Note: the PDK is modified. The flow below ran on ASAP7 with modified .lib files, in which the cells' delays, pin capacitances and power were randomly rescaled. The results are therefore not those of the original ASAP7. The other PDK files (.lef, .gds, wire RC) are unchanged.

File: src/rtl/register_file_mp.sv
// Multi-port register file: NUM_RD async reads, two prioritised writes, bulk-clear sweep.
// Optional RF_BYPASS_EN macro forwards same-cycle write data to matching read ports.
module register_file_mp #(
  parameter int DW       = 32,
  parameter int AW       = 5,
  parameter int NUM_RD   = 2,
  parameter int ZERO_REG = 1
) (
  input  logic                 clk,
  input  logic                 rst_n,
  input  logic [NUM_RD*AW-1:0] ra,
  output logic [NUM_RD*DW-1:0] rd,
  input  logic                 we0,
  input  logic [AW-1:0]        wa0,
  input  logic [DW-1:0]        wd0,
  input  logic                 we1,
  input  logic [AW-1:0]        wa1,
  input  logic [DW-1:0]        wd1,
  input  logic                 clr,
  output logic                 busy,
  output logic                 clr_done
);

  localparam int DEPTH = 2 ** AW;

  typedef enum logic [1:0] {
    S_IDLE,
    S_CLEAR,
    S_DONE
  } state_t;

  state_t r_state;
  state_t w_state_nxt;

  logic [AW-1:0] r_cnt;
  logic [DW-1:0] r_mem [DEPTH];

  logic w_idle;
  logic w_wr0;
  logic w_wr1;
  logic w_last;

  assign w_idle = (r_state == S_IDLE);
  assign w_last = (r_cnt == AW'(DEPTH - 1));

  // Writes only land in IDLE; entry 0 is read-only when hardwired to zero.
  assign w_wr0 = w_idle && we0 &&
                 !((ZERO_REG != 0) && (wa0 == '0));
  assign w_wr1 = w_idle && we1 &&
                 !((ZERO_REG != 0) && (wa1 == '0));

  always_ff @(posedge clk or negedge rst_n) begin
    if (!rst_n) begin
      r_state <= S_IDLE;
    end else begin
      r_state <= w_state_nxt;
    end
  end

  always_comb begin
    w_state_nxt = r_state;
    busy        = 1'b0;
    clr_done    = 1'b0;
    unique case (r_state)
      S_IDLE: begin
        if (clr) begin
          w_state_nxt = S_CLEAR;
        end
      end
      S_CLEAR: begin
        busy = 1'b1;
        if (w_last) begin
          w_state_nxt = S_DONE;
        end
      end
      S_DONE: begin
        clr_done    = 1'b1;
        w_state_nxt = S_IDLE;
      end
      default: begin
        w_state_nxt = S_IDLE;
      end
    endcase
  end

  always_ff @(posedge clk or negedge rst_n) begin
    if (!rst_n) begin
      r_cnt <= '0;
    end else if (r_state == S_CLEAR) begin
      r_cnt <= r_cnt + 1'b1;
    end else begin
      r_cnt <= '0;
    end
  end

  // Port 1 is assigned last so it wins on an address collision.
  always_ff @(posedge clk or negedge rst_n) begin
    if (!rst_n) begin
      r_mem <= '{default: '0};
    end else if (r_state == S_CLEAR) begin
      r_mem[r_cnt] <= '0;
    end else begin
      if (w_wr0) begin
        r_mem[wa0] <= wd0;
      end
      if (w_wr1) begin
        r_mem[wa1] <= wd1;
      end
    end
  end

  for (genvar k = 0; k < NUM_RD; k++) begin : g_rd
    logic [AW-1:0] w_ra;
    logic [DW-1:0] w_rd;

    assign w_ra = ra[k*AW +: AW];

    always_comb begin
      w_rd = r_mem[w_ra];
`ifdef RF_BYPASS_EN
      if (w_wr0 && (wa0 == w_ra)) begin
        w_rd = wd0;
      end
      if (w_wr1 && (wa1 == w_ra)) begin
        w_rd = wd1;
      end
`endif
      if ((ZERO_REG != 0) && (w_ra == '0)) begin
        w_rd = '0;
      end
    end

    assign rd[k*DW +: DW] = w_rd;
  end

endmodule

File: config.mk
export PLATFORM = asap7
export DESIGN_NAME = register_file_mp
export DESIGN_NICKNAME = d
export VERILOG_FILES = /design/src/rtl/register_file_mp.sv
export SDC_FILE = /design/constraint.sdc
export NUM_CORES = 2
export LEC_CHECK = 0
export ABC_CLOCK_PERIOD_IN_PS = 985
export BC_NLDM_LIB_FILES = /design/modified/asap7sc7p5t_AO_RVT_FF_nldm_211120.lib /design/modified/asap7sc7p5t_INVBUF_RVT_FF_nldm_220122.lib /design/modified/asap7sc7p5t_OA_RVT_FF_nldm_211120.lib /design/modified/asap7sc7p5t_SIMPLE_RVT_FF_nldm_211120.lib /design/modified/asap7sc7p5t_SEQ_RVT_FF_nldm_220123.lib
export BUFFER_PORTS_ARGS = -buffer_cell BUFx2_ASAP7_75t_R
export CAP_MARGIN = 20
export CORE_UTILIZATION = 65
export CORNER = BC
export DETAILED_ROUTE_END_ITERATION = 8
export HOLD_SLACK_MARGIN = 12.0
export PLACE_DENSITY = 0.87
export SYNTH_ARGS = -nofsm -noshare
export SYNTH_HDL_FRONTEND = slang
export SYNTH_SLANG_ARGS = --single-unit
File: constraint.sdc
# times in ps, capacitances in fF
create_clock -name clk -period 985 [get_ports clk]
set_input_delay 98.5 -clock clk [delete_from_list [all_inputs] [get_ports clk]]
set_output_delay 98.5 -clock clk [all_outputs]
set_load 2 [all_outputs]
File: asap7_excerpts/config.mk
# Some lines of asap7/config.mk
# A value set with ?= is a default, which the design's own settings replace.
export DONT_USE_CELLS          = *x1p*_ASAP7* *xp*_ASAP7*
export DONT_USE_CELLS          += SDF* ICG*
export PLACE_DENSITY ?= 0.60
export MIN_ROUTING_LAYER       ?= M2
export MIN_CLK_ROUTING_LAYER   ?= M4
export MAX_ROUTING_LAYER       ?= M7
File: asap7_excerpts/tech.lef
# Some lines of asap7/lef/asap7_tech_1x_201209.lef
LAYER M1
  TYPE ROUTING ;
  DIRECTION VERTICAL ;
  PITCH 0.036 ;
  WIDTH 0.018 ;
END M1
LAYER M2
  TYPE ROUTING ;
  DIRECTION HORIZONTAL ;
  WIDTH 0.018 ;
  PITCH 0.045 0.036 ;
END M2
LAYER M3
  TYPE ROUTING ;
  DIRECTION VERTICAL ;
  PITCH 0.036 ;
  WIDTH 0.018 ;
END M3
LAYER M4
  TYPE ROUTING ;
  DIRECTION HORIZONTAL ;
  PITCH 0.048 ;
  WIDTH 0.024 ;
END M4
LAYER M5
  TYPE ROUTING ;
  DIRECTION VERTICAL ;
  PITCH 0.048 ;
  WIDTH 0.024 ;
END M5
LAYER M6
  TYPE ROUTING ;
  DIRECTION HORIZONTAL ;
  PITCH 0.064 ;
  WIDTH 0.032 ;
END M6
LAYER M7
  TYPE ROUTING ;
  DIRECTION VERTICAL ;
  PITCH 0.064 ;
  WIDTH 0.032 ;
  TYPE ROUTING ;
  DIRECTION VERTICAL ;
END M7
# Some lines of asap7/lef/asap7sc7p5t_28_R_1x_220121a.lef
SITE asap7sc7p5t
  CLASS CORE ;
  SIZE 0.054 BY 0.270 ;
END asap7sc7p5t
File: asap7_excerpts/setRC.tcl
# Some lines of asap7/setRC.tcl
# kohm/um and fF/um, for estimates until the routed wires are extracted.
set_layer_rc -layer M2 -resistance 4.62311E-02 -capacitance 1.84542E-01
set_layer_rc -layer M3 -resistance 3.63251E-02 -capacitance 1.53955E-01
set_layer_rc -layer M4 -resistance 2.03083E-02 -capacitance 1.89434E-01
set_layer_rc -layer M5 -resistance 1.93005E-02 -capacitance 1.71593E-01
set_layer_rc -layer M6 -resistance 1.18619E-02 -capacitance 1.76146E-01
set_layer_rc -layer M7 -resistance 1.25311E-02 -capacitance 1.47030E-01
set_wire_rc -signal -resistance 3.23151E-02 -capacitance 1.73323E-01
set_wire_rc -clock -resistance 5.13971E-02 -capacitance 1.44549E-01
File: asap7_excerpts/modified/cells.lib
/* modified .lib: these are not the original PDK's values */
/* An excerpt, not the whole library; the values are the modified ones that the flow read. It holds,
   for a selection of cell families, the type with the most total area after synthesis. It also
   covers part of the worst setup path after synthesis. Some of that path's arcs have their delay
   table, with only the index points near the path's slews and loads. Of an arc's conditions, only
   those that set its delay on the path are kept. Further tables are examples, with their first few
   index points only. All files have the units and conditions of the first. Everything else is left
   out. */
/* /design/modified/asap7sc7p5t_AO_RVT_FF_nldm_211120.lib (modified) */
library (asap7sc7p5t_AO_RVT_FF_nldm_211120) {
  delay_model : table_lookup;
  capacitive_load_unit (1,ff);
  leakage_power_unit : "1pW";
  time_unit : "1ps";
  voltage_unit : "1V";
  nom_voltage : 0.77;
  lu_table_template (delay_template_7x7_x1) {
    variable_1 : input_net_transition;
    variable_2 : total_output_net_capacitance;
  }
  power_lut_template (power_template_7x7_x1) {
    variable_1 : input_transition_time;
    variable_2 : total_output_net_capacitance;
  }
  cell (AO221x1_ASAP7_75t_R) {
    area : 0.1458;
    leakage_power () {
      value : 71.4234;
    }
    pin (Y) {
      direction : output;
      function : "(A1 * A2) + (B1 * B2) + (C)";
      timing () {
        related_pin : "A1";
        timing_sense : positive_unate;
        timing_type : combinational;
        cell_rise (delay_template_7x7_x1) {
          index_1 ("5, 10");
          index_2 ("0.72, 1.44, 2.88");
          values ( \
            "25.2672, 28.5097, 34.082", \
            "26.966, 30.2129, 35.8017" \
          );
        }
      }
      internal_power () {
        related_pin : "C";
        when : "(!A1 * !A2 * !B1 * !B2)";
        rise_power (power_template_7x7_x1) {
          index_1 ("5, 10, 20");
          index_2 ("0.72, 1.44");
          values ( \
            "0.152364, 0.158467", \
            "0.147894, 0.153712", \
            "0.14324, 0.145837" \
          );
        }
      }
    }
    pin (A1) {
      direction : input;
      capacitance : 0.582082;
    }
    pin (A2) {
      direction : input;
      capacitance : 0.544135;
    }
    pin (B1) {
      direction : input;
      capacitance : 0.633183;
    }
    pin (B2) {
      direction : input;
      capacitance : 0.59672;
    }
    pin (C) {
      direction : input;
      capacitance : 0.593197;
    }
  }
}
/* /design/modified/asap7sc7p5t_INVBUF_RVT_FF_nldm_220122.lib (modified) */
library (asap7sc7p5t_INVBUF_RVT_FF_nldm_211120) {
  lu_table_template (delay_template_7x7_x1) {
    variable_1 : input_net_transition;
    variable_2 : total_output_net_capacitance;
  }
  cell (BUFx2_ASAP7_75t_R) {
    area : 0.0729;
    leakage_power () {
      value : 107.853;
    }
    pin (Y) {
      direction : output;
      function : "A";
      timing () {
        related_pin : "A";
        timing_sense : positive_unate;
        timing_type : combinational;
        cell_fall (delay_template_7x7_x1) {
          index_1 ("20, 40, 80");
          index_2 ("2.88, 5.76");
          values ( \
            "35.4602, 42.0528", \
            "43.9581, 50.7756", \
            "55.7981, 62.8034" \
          );
        }
      }
    }
    pin (A) {
      direction : input;
      capacitance : 0.542419;
    }
  }
  cell (BUFx3_ASAP7_75t_R) {
    area : 0.08748;
    pin (Y) {
      direction : output;
      function : "A";
      timing () {
        related_pin : "A";
        timing_sense : positive_unate;
        timing_type : combinational;
        cell_fall (delay_template_7x7_x1) {
          index_1 ("5, 10, 20, 40");
          index_2 ("5.76, 11.52");
          values ( \
            "28.7137, 37.0617", \
            "31.5121, 39.8634", \
            "36.881, 45.2546", \
            "45.2898, 53.8281" \
          );
        }
      }
    }
    pin (A) {
      direction : input;
      capacitance : 0.651902;
    }
  }
  cell (INVx1_ASAP7_75t_R) {
    area : 0.04374;
    leakage_power () {
      value : 19.2436;
    }
    pin (Y) {
      direction : output;
      function : "!A";
      timing () {
        related_pin : "A";
        timing_sense : negative_unate;
        timing_type : combinational;
        cell_rise (delay_template_7x7_x1) {
          index_1 ("5, 10");
          index_2 ("0.72, 1.44, 2.88");
          values ( \
            "6.07471, 8.38454, 12.9075", \
            "7.80342, 10.3514, 14.8541" \
          );
        }
      }
    }
    pin (A) {
      direction : input;
      capacitance : 0.676879;
    }
  }
}
/* /design/modified/asap7sc7p5t_OA_RVT_FF_nldm_211120.lib (modified) */
library (asap7sc7p5t_OA_RVT_FF_nldm_211120) {
  lu_table_template (delay_template_7x7_x1) {
    variable_1 : input_net_transition;
    variable_2 : total_output_net_capacitance;
  }
  power_lut_template (power_template_7x7_x1) {
    variable_1 : input_transition_time;
    variable_2 : total_output_net_capacitance;
  }
  cell (OA211x2_ASAP7_75t_R) {
    area : 0.11664;
    leakage_power () {
      value : 142.831;
    }
    pin (Y) {
      direction : output;
      function : "(A1 * B * C) + (A2 * B * C)";
      timing () {
        related_pin : "A2";
        timing_sense : positive_unate;
        timing_type : combinational;
        cell_fall (delay_template_7x7_x1) {
          index_1 ("5, 10, 20, 40");
          index_2 ("1.44, 2.88");
          values ( \
            "26.9369, 30.3215", \
            "28.5046, 31.8758", \
            "32.2062, 35.5778", \
            "39.0283, 42.3723" \
          );
        }
      }
      internal_power () {
        related_pin : "C";
        when : "(!A1 * A2 * B)";
        rise_power (power_template_7x7_x1) {
          index_1 ("5, 10, 20");
          index_2 ("1.44, 2.88, 5.76");
          values ( \
            "0.420856, 0.431858, 0.448791", \
            "0.416953, 0.427582, 0.444662", \
            "0.412109, 0.421089, 0.426326" \
          );
        }
      }
    }
    pin (A1) {
      direction : input;
      capacitance : 0.508696;
    }
    pin (A2) {
      direction : input;
      capacitance : 0.536194;
    }
    pin (B) {
      direction : input;
      capacitance : 0.410796;
    }
    pin (C) {
      direction : input;
      capacitance : 0.420425;
    }
  }
  cell (OA21x2_ASAP7_75t_R) {
    area : 0.10206;
    pin (Y) {
      direction : output;
      function : "(A1 * B) + (A2 * B)";
      timing () {
        related_pin : "B";
        timing_sense : positive_unate;
        timing_type : combinational;
        when : "(A1 * !A2)";
        cell_fall (delay_template_7x7_x1) {
          index_1 ("5, 10, 20");
          index_2 ("1.44, 2.88, 5.76");
          values ( \
            "15.0858, 17.7031, 22.2091", \
            "17.0867, 19.7053, 24.2206", \
            "20.8422, 23.4853, 28.0295" \
          );
        }
      }
    }
    pin (A1) {
      direction : input;
      capacitance : 0.581256;
    }
    pin (A2) {
      direction : input;
      capacitance : 0.609581;
    }
    pin (B) {
      direction : input;
      capacitance : 0.598142;
    }
  }
}
/* /design/modified/asap7sc7p5t_SIMPLE_RVT_FF_nldm_211120.lib (modified) */
library (asap7sc7p5t_SIMPLE_RVT_FF_nldm_250407) {
  lu_table_template (delay_template_7x7) {
    variable_1 : input_net_transition;
    variable_2 : total_output_net_capacitance;
  }
  cell (AND3x1_ASAP7_75t_R) {
    area : 0.08748;
    cell_leakage_power : 60.6134;
    leakage_power () {
      value : 60.6134;
    }
    pin (Y) {
      direction : output;
      function : "(A * B * C)";
      timing () {
        related_pin : "A";
        timing_sense : positive_unate;
        timing_type : combinational;
        cell_rise (delay_template_7x7) {
          index_1 ("5, 10");
          index_2 ("0.72, 1.44");
          values ( \
            "18.5999, 21.6229", \
            "20.0827, 23.0889" \
          );
        }
      }
    }
    pin (A) {
      direction : input;
      capacitance : 0.594523;
    }
    pin (B) {
      direction : input;
      capacitance : 0.557327;
    }
    pin (C) {
      direction : input;
      capacitance : 0.587329;
    }
  }
  cell (NAND2x1_ASAP7_75t_R) {
    area : 0.08748;
    cell_leakage_power : 73.753;
    leakage_power () {
      value : 73.753;
    }
    pin (Y) {
      direction : output;
      function : "(!A) + (!B)";
      timing () {
        related_pin : "A";
        timing_sense : negative_unate;
        timing_type : combinational;
        cell_rise (delay_template_7x7) {
          index_1 ("5, 10");
          index_2 ("0.72, 1.44");
          values ( \
            "9.22838, 11.6111", \
            "11.1788, 13.5758" \
          );
        }
      }
    }
    pin (A) {
      direction : input;
      capacitance : 1.14372;
    }
    pin (B) {
      direction : input;
      capacitance : 1.14538;
    }
  }
  cell (NOR2x1_ASAP7_75t_R) {
    area : 0.08748;
    cell_leakage_power : 31.1936;
    leakage_power () {
      value : 31.1936;
    }
    pin (Y) {
      direction : output;
      function : "(!A * !B)";
      timing () {
        related_pin : "A";
        timing_sense : negative_unate;
        timing_type : combinational;
        cell_rise (delay_template_7x7) {
          index_1 ("5, 10, 20");
          index_2 ("0.72, 1.44, 2.88");
          values ( \
            "10.7085, 13.6899, 19.5212", \
            "12.632, 15.7086, 21.569", \
            "15.1101, 18.7782, 25.2901" \
          );
        }
      }
    }
    pin (A) {
      direction : input;
      capacitance : 1.00228;
    }
    pin (B) {
      direction : input;
      capacitance : 1.01585;
    }
  }
  cell (OR4x1_ASAP7_75t_R) {
    area : 0.10206;
    cell_leakage_power : 56.6808;
    leakage_power () {
      value : 56.6808;
    }
    pin (Y) {
      direction : output;
      function : "(A) + (B) + (C) + (D)";
      timing () {
        related_pin : "A";
        timing_sense : positive_unate;
        timing_type : combinational;
        cell_fall (delay_template_7x7) {
          index_1 ("10, 20");
          index_2 ("0.72, 1.44");
          values ( \
            "24.114, 27.1656", \
            "26.981, 30.0177" \
          );
        }
      }
    }
    pin (A) {
      direction : input;
      capacitance : 0.689777;
    }
    pin (B) {
      direction : input;
      capacitance : 0.644327;
    }
    pin (C) {
      direction : input;
      capacitance : 0.642951;
    }
    pin (D) {
      direction : input;
      capacitance : 0.661965;
    }
  }
  cell (TIEHIx1_ASAP7_75t_R) {
    area : 0.04374;
    cell_leakage_power : 0.959979;
    leakage_power () {
      value : 0.959979;
    }
    pin (H) {
      direction : output;
      function : "1";
    }
  }
}
/* /design/modified/asap7sc7p5t_SEQ_RVT_FF_nldm_220123.lib (modified) */
library (asap7sc7p5t_SEQ_RVT_FF_nldm_220123) {
  lu_table_template (delay_template_7x7) {
    variable_1 : input_net_transition;
    variable_2 : total_output_net_capacitance;
  }
  power_lut_template (passive_power_template_7x1) {
    variable_1 : input_transition_time;
  }
  cell (DFFASRHQNx1_ASAP7_75t_R) {
    area : 0.37908;
    leakage_power () {
      value : 127.75;
    }
    pin (QN) {
      direction : output;
      function : "IQN";
      timing () {
        related_pin : "CLK";
        timing_sense : non_unate;
        timing_type : rising_edge;
        cell_rise (delay_template_7x7) {
          index_1 ("5, 10, 20");
          index_2 ("0.72, 1.44, 2.88");
          values ( \
            "49.5048, 54.2376, 62.0492", \
            "51.5351, 56.2813, 64.0968", \
            "55.1635, 59.9103, 67.7251" \
          );
        }
      }
    }
    pin (CLK) {
      direction : input;
      capacitance : 0.644035;
      internal_power () {
        when : "(!D * !RESETN * !SETN * !QN)";
        rise_power (passive_power_template_7x1) {
          index_1 ("5, 10, 20");
          values ( \
            "0.324465, 0.31977, 0.315223" \
          );
        }
      }
    }
    pin (D) {
      direction : input;
      capacitance : 0.797989;
    }
    pin (RESETN) {
      direction : input;
      capacitance : 1.02772;
    }
    pin (SETN) {
      direction : input;
      capacitance : 1.49051;
    }
    ff (IQN,IQNN) {
      clear : "!SETN";
      clocked_on : "CLK";
      next_state : "!D";
      preset : "!RESETN";
    }
  }
}
# results with the modified .lib
# Cells and area after synthesis, for the excerpt's cell types
[synth_cells_by_type] cell="DFFASRHQNx1" n=1031 area_um2=390.831
[synth_cells_by_type] cell="OA211x2" n=977 area_um2=113.957
[synth_cells_by_type] cell="AO221x1" n=609 area_um2=88.792
[synth_cells_by_type] cell="NAND2x1" n=930 area_um2=81.356
[synth_cells_by_type] cell="BUFx2" n=1018 area_um2=74.212
[synth_cells_by_type] cell="OA21x2" n=523 area_um2=53.377
[synth_cells_by_type] cell="INVx1" n=929 area_um2=40.634
[synth_cells_by_type] cell="NOR2x1" n=434 area_um2=37.966
[synth_cells_by_type] cell="AND3x1" n=425 area_um2=37.179
[synth_cells_by_type] cell="OR4x1" n=150 area_um2=15.309
[synth_cells_by_type] cell="BUFx3" n=61 area_um2=5.336
[synth_cells_by_type] cell="TIEHIx1" n=1 area_um2=0.044
[synth_cells_by_type] cell="types not in the excerpt (24)" n=1945 area_um2=196.670
[synth_cells_by_type] cell="total" n=9033 area_um2=1135.665

# Cell delays on the worst setup path before layout
# No wires, ideal clock.
[synth_path_start] path_kind="input to output" input_arrival_ps=98.5
[synth_arcs] cell="BUFx3" arc="A->Y" edges="fall->fall" in_slew_ps=0.0 fanout=9 load_fF=7.64 cell_delay_ps=28.6 t_out_ps=127.1
[synth_arcs] cell="BUFx3" arc="A->Y" edges="fall->fall" in_slew_ps=27.4 fanout=10 load_fF=5.86 cell_delay_ps=40.1 t_out_ps=167.3
[synth_arcs] cell="BUFx3" arc="A->Y" edges="fall->fall" in_slew_ps=23.4 fanout=10 load_fF=10.25 cell_delay_ps=44.9 t_out_ps=212.1
[synth_arcs] cell="BUFx2" arc="A->Y" edges="fall->fall" in_slew_ps=35.1 fanout=10 load_fF=5.25 cell_delay_ps=47.5 t_out_ps=259.6
[synth_arcs] cell="OA211x2" arc="A2->Y" edges="fall->fall" in_slew_ps=29.3 fanout=1 load_fF=0.69 cell_delay_ps=33.6 t_out_ps=293.2
[synth_arcs] cell="OR4x1" arc="A->Y" edges="fall->fall" in_slew_ps=11.3 fanout=1 load_fF=0.54 cell_delay_ps=23.7 t_out_ps=316.9
[synth_arcs] cell="OA211x2" arc="A2->Y" edges="fall->fall" in_slew_ps=9.5 fanout=1 load_fF=0.59 cell_delay_ps=26.4 t_out_ps=343.3
[synth_arcs] cell="OA21x2" arc="B->Y" edges="fall->fall" in_slew_ps=11.1 fanout=1 load_fF=2.00 cell_delay_ps=18.5 t_out_ps=361.8
[synth_path_end] arrival_time_ps=361.8 required_ps=886.5 slack_ps=524.7

# results with the modified .lib
==> run summary <==
The count of mapped cells out of synthesis was 9033; the count of maximum capacitance violations was 0. The run gives 705 ps as the signal arrival time at the worst endpoint. The per-cell routed wire length was 4.755 um; the placer congestion estimate was 0.7132.

Counting distinct cell types in the post-synthesis netlist gives 36. The checks that failed: slew limit. In this run the power density over the cells is 6151 mW/mm^2.

After the first detailed-routing iteration, the DRC count stood at 5890. The setup path with the least slack is of type in2out. The maximum fanout encountered on the critical timing path came out at 49.

The total number of placement rows is 154. The pin count of the biggest net entering global routing was 92. The flow ran to the end, but the final reports show violations. The net total in the final layout is 9487.

CTS built an H-tree with a depth of 2. Setup repair after global routing left no endpoint under its margin. The final route contains 110000 vias.

The layout has 8511 filler cells. Buffers placed on the I/O ports in this run total 154. The logs give 0 for the number of nets with antenna violations after routing and 3 for the maximum clock insertion buffer count. For this design the static power due to leakage is 0.6401 uW. In this run the clock root is driven by a BUFx8_ASAP7_75t_R. The run gives 8.386 ps as the hold slack. The top achievable clock speed was 1244 MHz.

For the via count of the first global-routing pass, the log shows 90340. TritonCTS built the clock tree. The overall routing resource usage was 27.80%; the via-per-instance ratio was 11.19. Measured against its own limit, the worst slew margin works out to -14.33%. The register bit count reported by yosys is 1031.

Required time of the critical path: 887 ps. After synthesis, flip-flops and latches occupy 34.41% of the total area. The clock skew came out at 17.53 ps. The tools report the number of failing setup endpoints in the final timing report as 0.

The area of the die is 0.001918 mm^2. The die is 43.80 um tall. The growth of design area from synthesis to finish was 2.886%. The worst setup path is captured at a primary output. Pin placement for this block handled 155 I/O pins.

A synthesized cell averages 0.1257 um^2. The worst hold path belongs to the class in2reg. The final period demand of the worst path works out to 803.9 ps. The post-DP HPWL is 28020 um. In the layout the commonest cells are 1031 x DFFASRHQNx1_ASAP7_75t_R, 1031 x TIEHIx1_ASAP7_75t_R, 977 x OA211x2_ASAP7_75t_R. For this run, design rule violations remaining after detail routing come to 0.

For the placeable core region, the log shows 0.001736 mm^2. The repair_antennas step left the layout with diodes totalling 0. At the later pin of the worst-skew pair, clock insertion delay measures 172 ps. For the number of pins exceeding their max-slew limit in the final report, the log shows 42. The accumulated negative setup slack was 0 ps.

The initial core utilization was 65.43%. The worst setup path is launched from an input port. The number of warnings printed during yosys synthesis is 1. The pre-antenna-repair detailed-routing pass consisted of 8 iterations. After clock tree synthesis, the clock-pin slew on the worst setup and hold paths is 31 ps. The horizontal die dimension came out at 43.80 um.

Total clock sinks: 1031. The netlist area before placement is 0.001136 mm^2, and the layout cell share with drive strength beyond 1 is 24.89%. The first-pass GRT wire length is 62350 um. The number of clock buffers added by TritonCTS is 61.

The actual slew at the worst max-slew pin was 365.8 ps. The worst voltage drop across the vdd grid came out at 0.005659 V. The total routed wirelength is 46780 um, and the total global routing overflow is 0. The final critical path takes up 81.61% of the cycle.

Number of failing hold endpoints at the final stage: 0.
kinds of logic (layout without fill, tap and decap cells):
group	Yosys count	in the layout	synth area share [%]
AOI/OAI and AO/OA	3339	3339	33.79
buffers and inverters	2029	1417	10.79
and+or+nand+nor	2633	2633	21.00
DFF	1031	1031	34.41
other	1	1031	0.003851
power by group:
group	total (uW)	switching, uW	internal (uW)
sequential	2160	464	1690
clock	1530	728	798
combinational	3500	1620	1880
total	7190	2810	4370
routing by layer:
| metal | routed length [um] | GRT usage [%] | vias up |
|---|---|---|---|
| M4 | 13720 | 22.92 | 4169 |
| M7 | 21 | 0.07792 | - |
| M1 | - | - | 32370 |
| M2 | 8638 | 52.50 | 53690 |
| M5 | 4574 | 14.77 | 674 |
| M6 | 721 | 0.4534 | 26 |
| M3 | 19110 | 49.25 | 19110 |
timing repair:
item	CTS	global route
hold buffers	47	0
endpoints found under the hold margin	233	0
setup buffers	0	0
worst max-delay path, cell delays in order:
cell and delay [ps]:
BUFx2_ASAP7_75t_R 62, INVx2_ASAP7_75t_R 109, AND2x2_ASAP7_75t_R 106, OA211x2_ASAP7_75t_R 88, OR4x1_ASAP7_75t_R 29, AO22x1_ASAP7_75t_R 39
AO32x1_ASAP7_75t_R 50, BUFx2_ASAP7_75t_R 39
flip-flops by register name (all words and copies together) (netlist names):
name     flops
r_cnt        5
r_mem     1024
r_state      2
cells in the mapped netlist, drive strengths merged:
cell type	count	area, um^2
INV	935	41.03
OA33	32	4.666
OR2	129	11.28
NOR2	436	38.26
AOI211	37	6.474
OR4	151	15.43
AO222	33	5.774
BUF	1094	81.56
AND3	425	37.18
AND5	5	0.7582
AOI21	109	12.71
AND4	312	31.84
OR5	27	3.149
AND2	138	12.07
OR3	77	6.736
NOR3	1	0.1604
OAI21	96	11.20
AO22	25	3.281
AO21	763	66.75
TIEHI	1	0.04374
AO221	609	88.79
NAND2	932	81.65
OAI22	33	4.811
OA211	977	114.0
DFFASRHQN	1031	390.8
OA21	523	53.38
AO32	102	11.90
metrics by stage:
stage | power (uW) | cells | worst slack [ps] | util [%] | cell area, um^2
6_report | 7187 | 9837 | 181.1 | 67.32 | 1168
3_5_place_dp | 5507 | 9673 | 227.0 | 65.71 | 1140
5_1_grt | 7204 | 9837 | 200.8 | 67.32 | 1168
4_1_cts | 6975 | 9836 | 227.1 | 67.30 | 1168
2_1_floorplan | 4959 | 10060 | 524.7 | - | 1181
3_3_place_gp | 5450 | 9672 | 231.9 | 65.70 | 1140
path summary, 6_finish.rpt:
kind / from / end / slack, ps / depth (start not counted)
max in group asynchronous: rst_n / r_mem[652]$_DFF_PN0_ / 703 / 5
setup / recovery: ra[8] / rd[50] / 181 / 8
setup reg to reg: r_state[1]$_DFFE_PN0P_ / r_mem[122]$_DFF_PN0_ / 274 / 7
hold reg to reg: r_mem[50]$_DFF_PN0_ / r_mem[50]$_DFF_PN0_ / 53 / 1
hold / removal: wd1[7] / r_mem[391]$_DFF_PN0_ / 8 / 4
min in group asynchronous: rst_n / r_mem[122]$_DFF_PN0_ / 18 / 4
final cells by class:
class	instances	area, um^2	share of cell area (%)
clock buffers	75	20.53	1.757
repair buffers	366	32.43	2.775
multi-input cells	5972	623.5	53.36
inverters	935	41.19	3.525
clock inverters	41	3.645	0.3120
well taps	386	11.26	0.9633
flip-flops and latches	1031	390.8	33.45
tie cells	1031	45.10	3.859
Note: power is estimated with default switching activity, not from simulation.
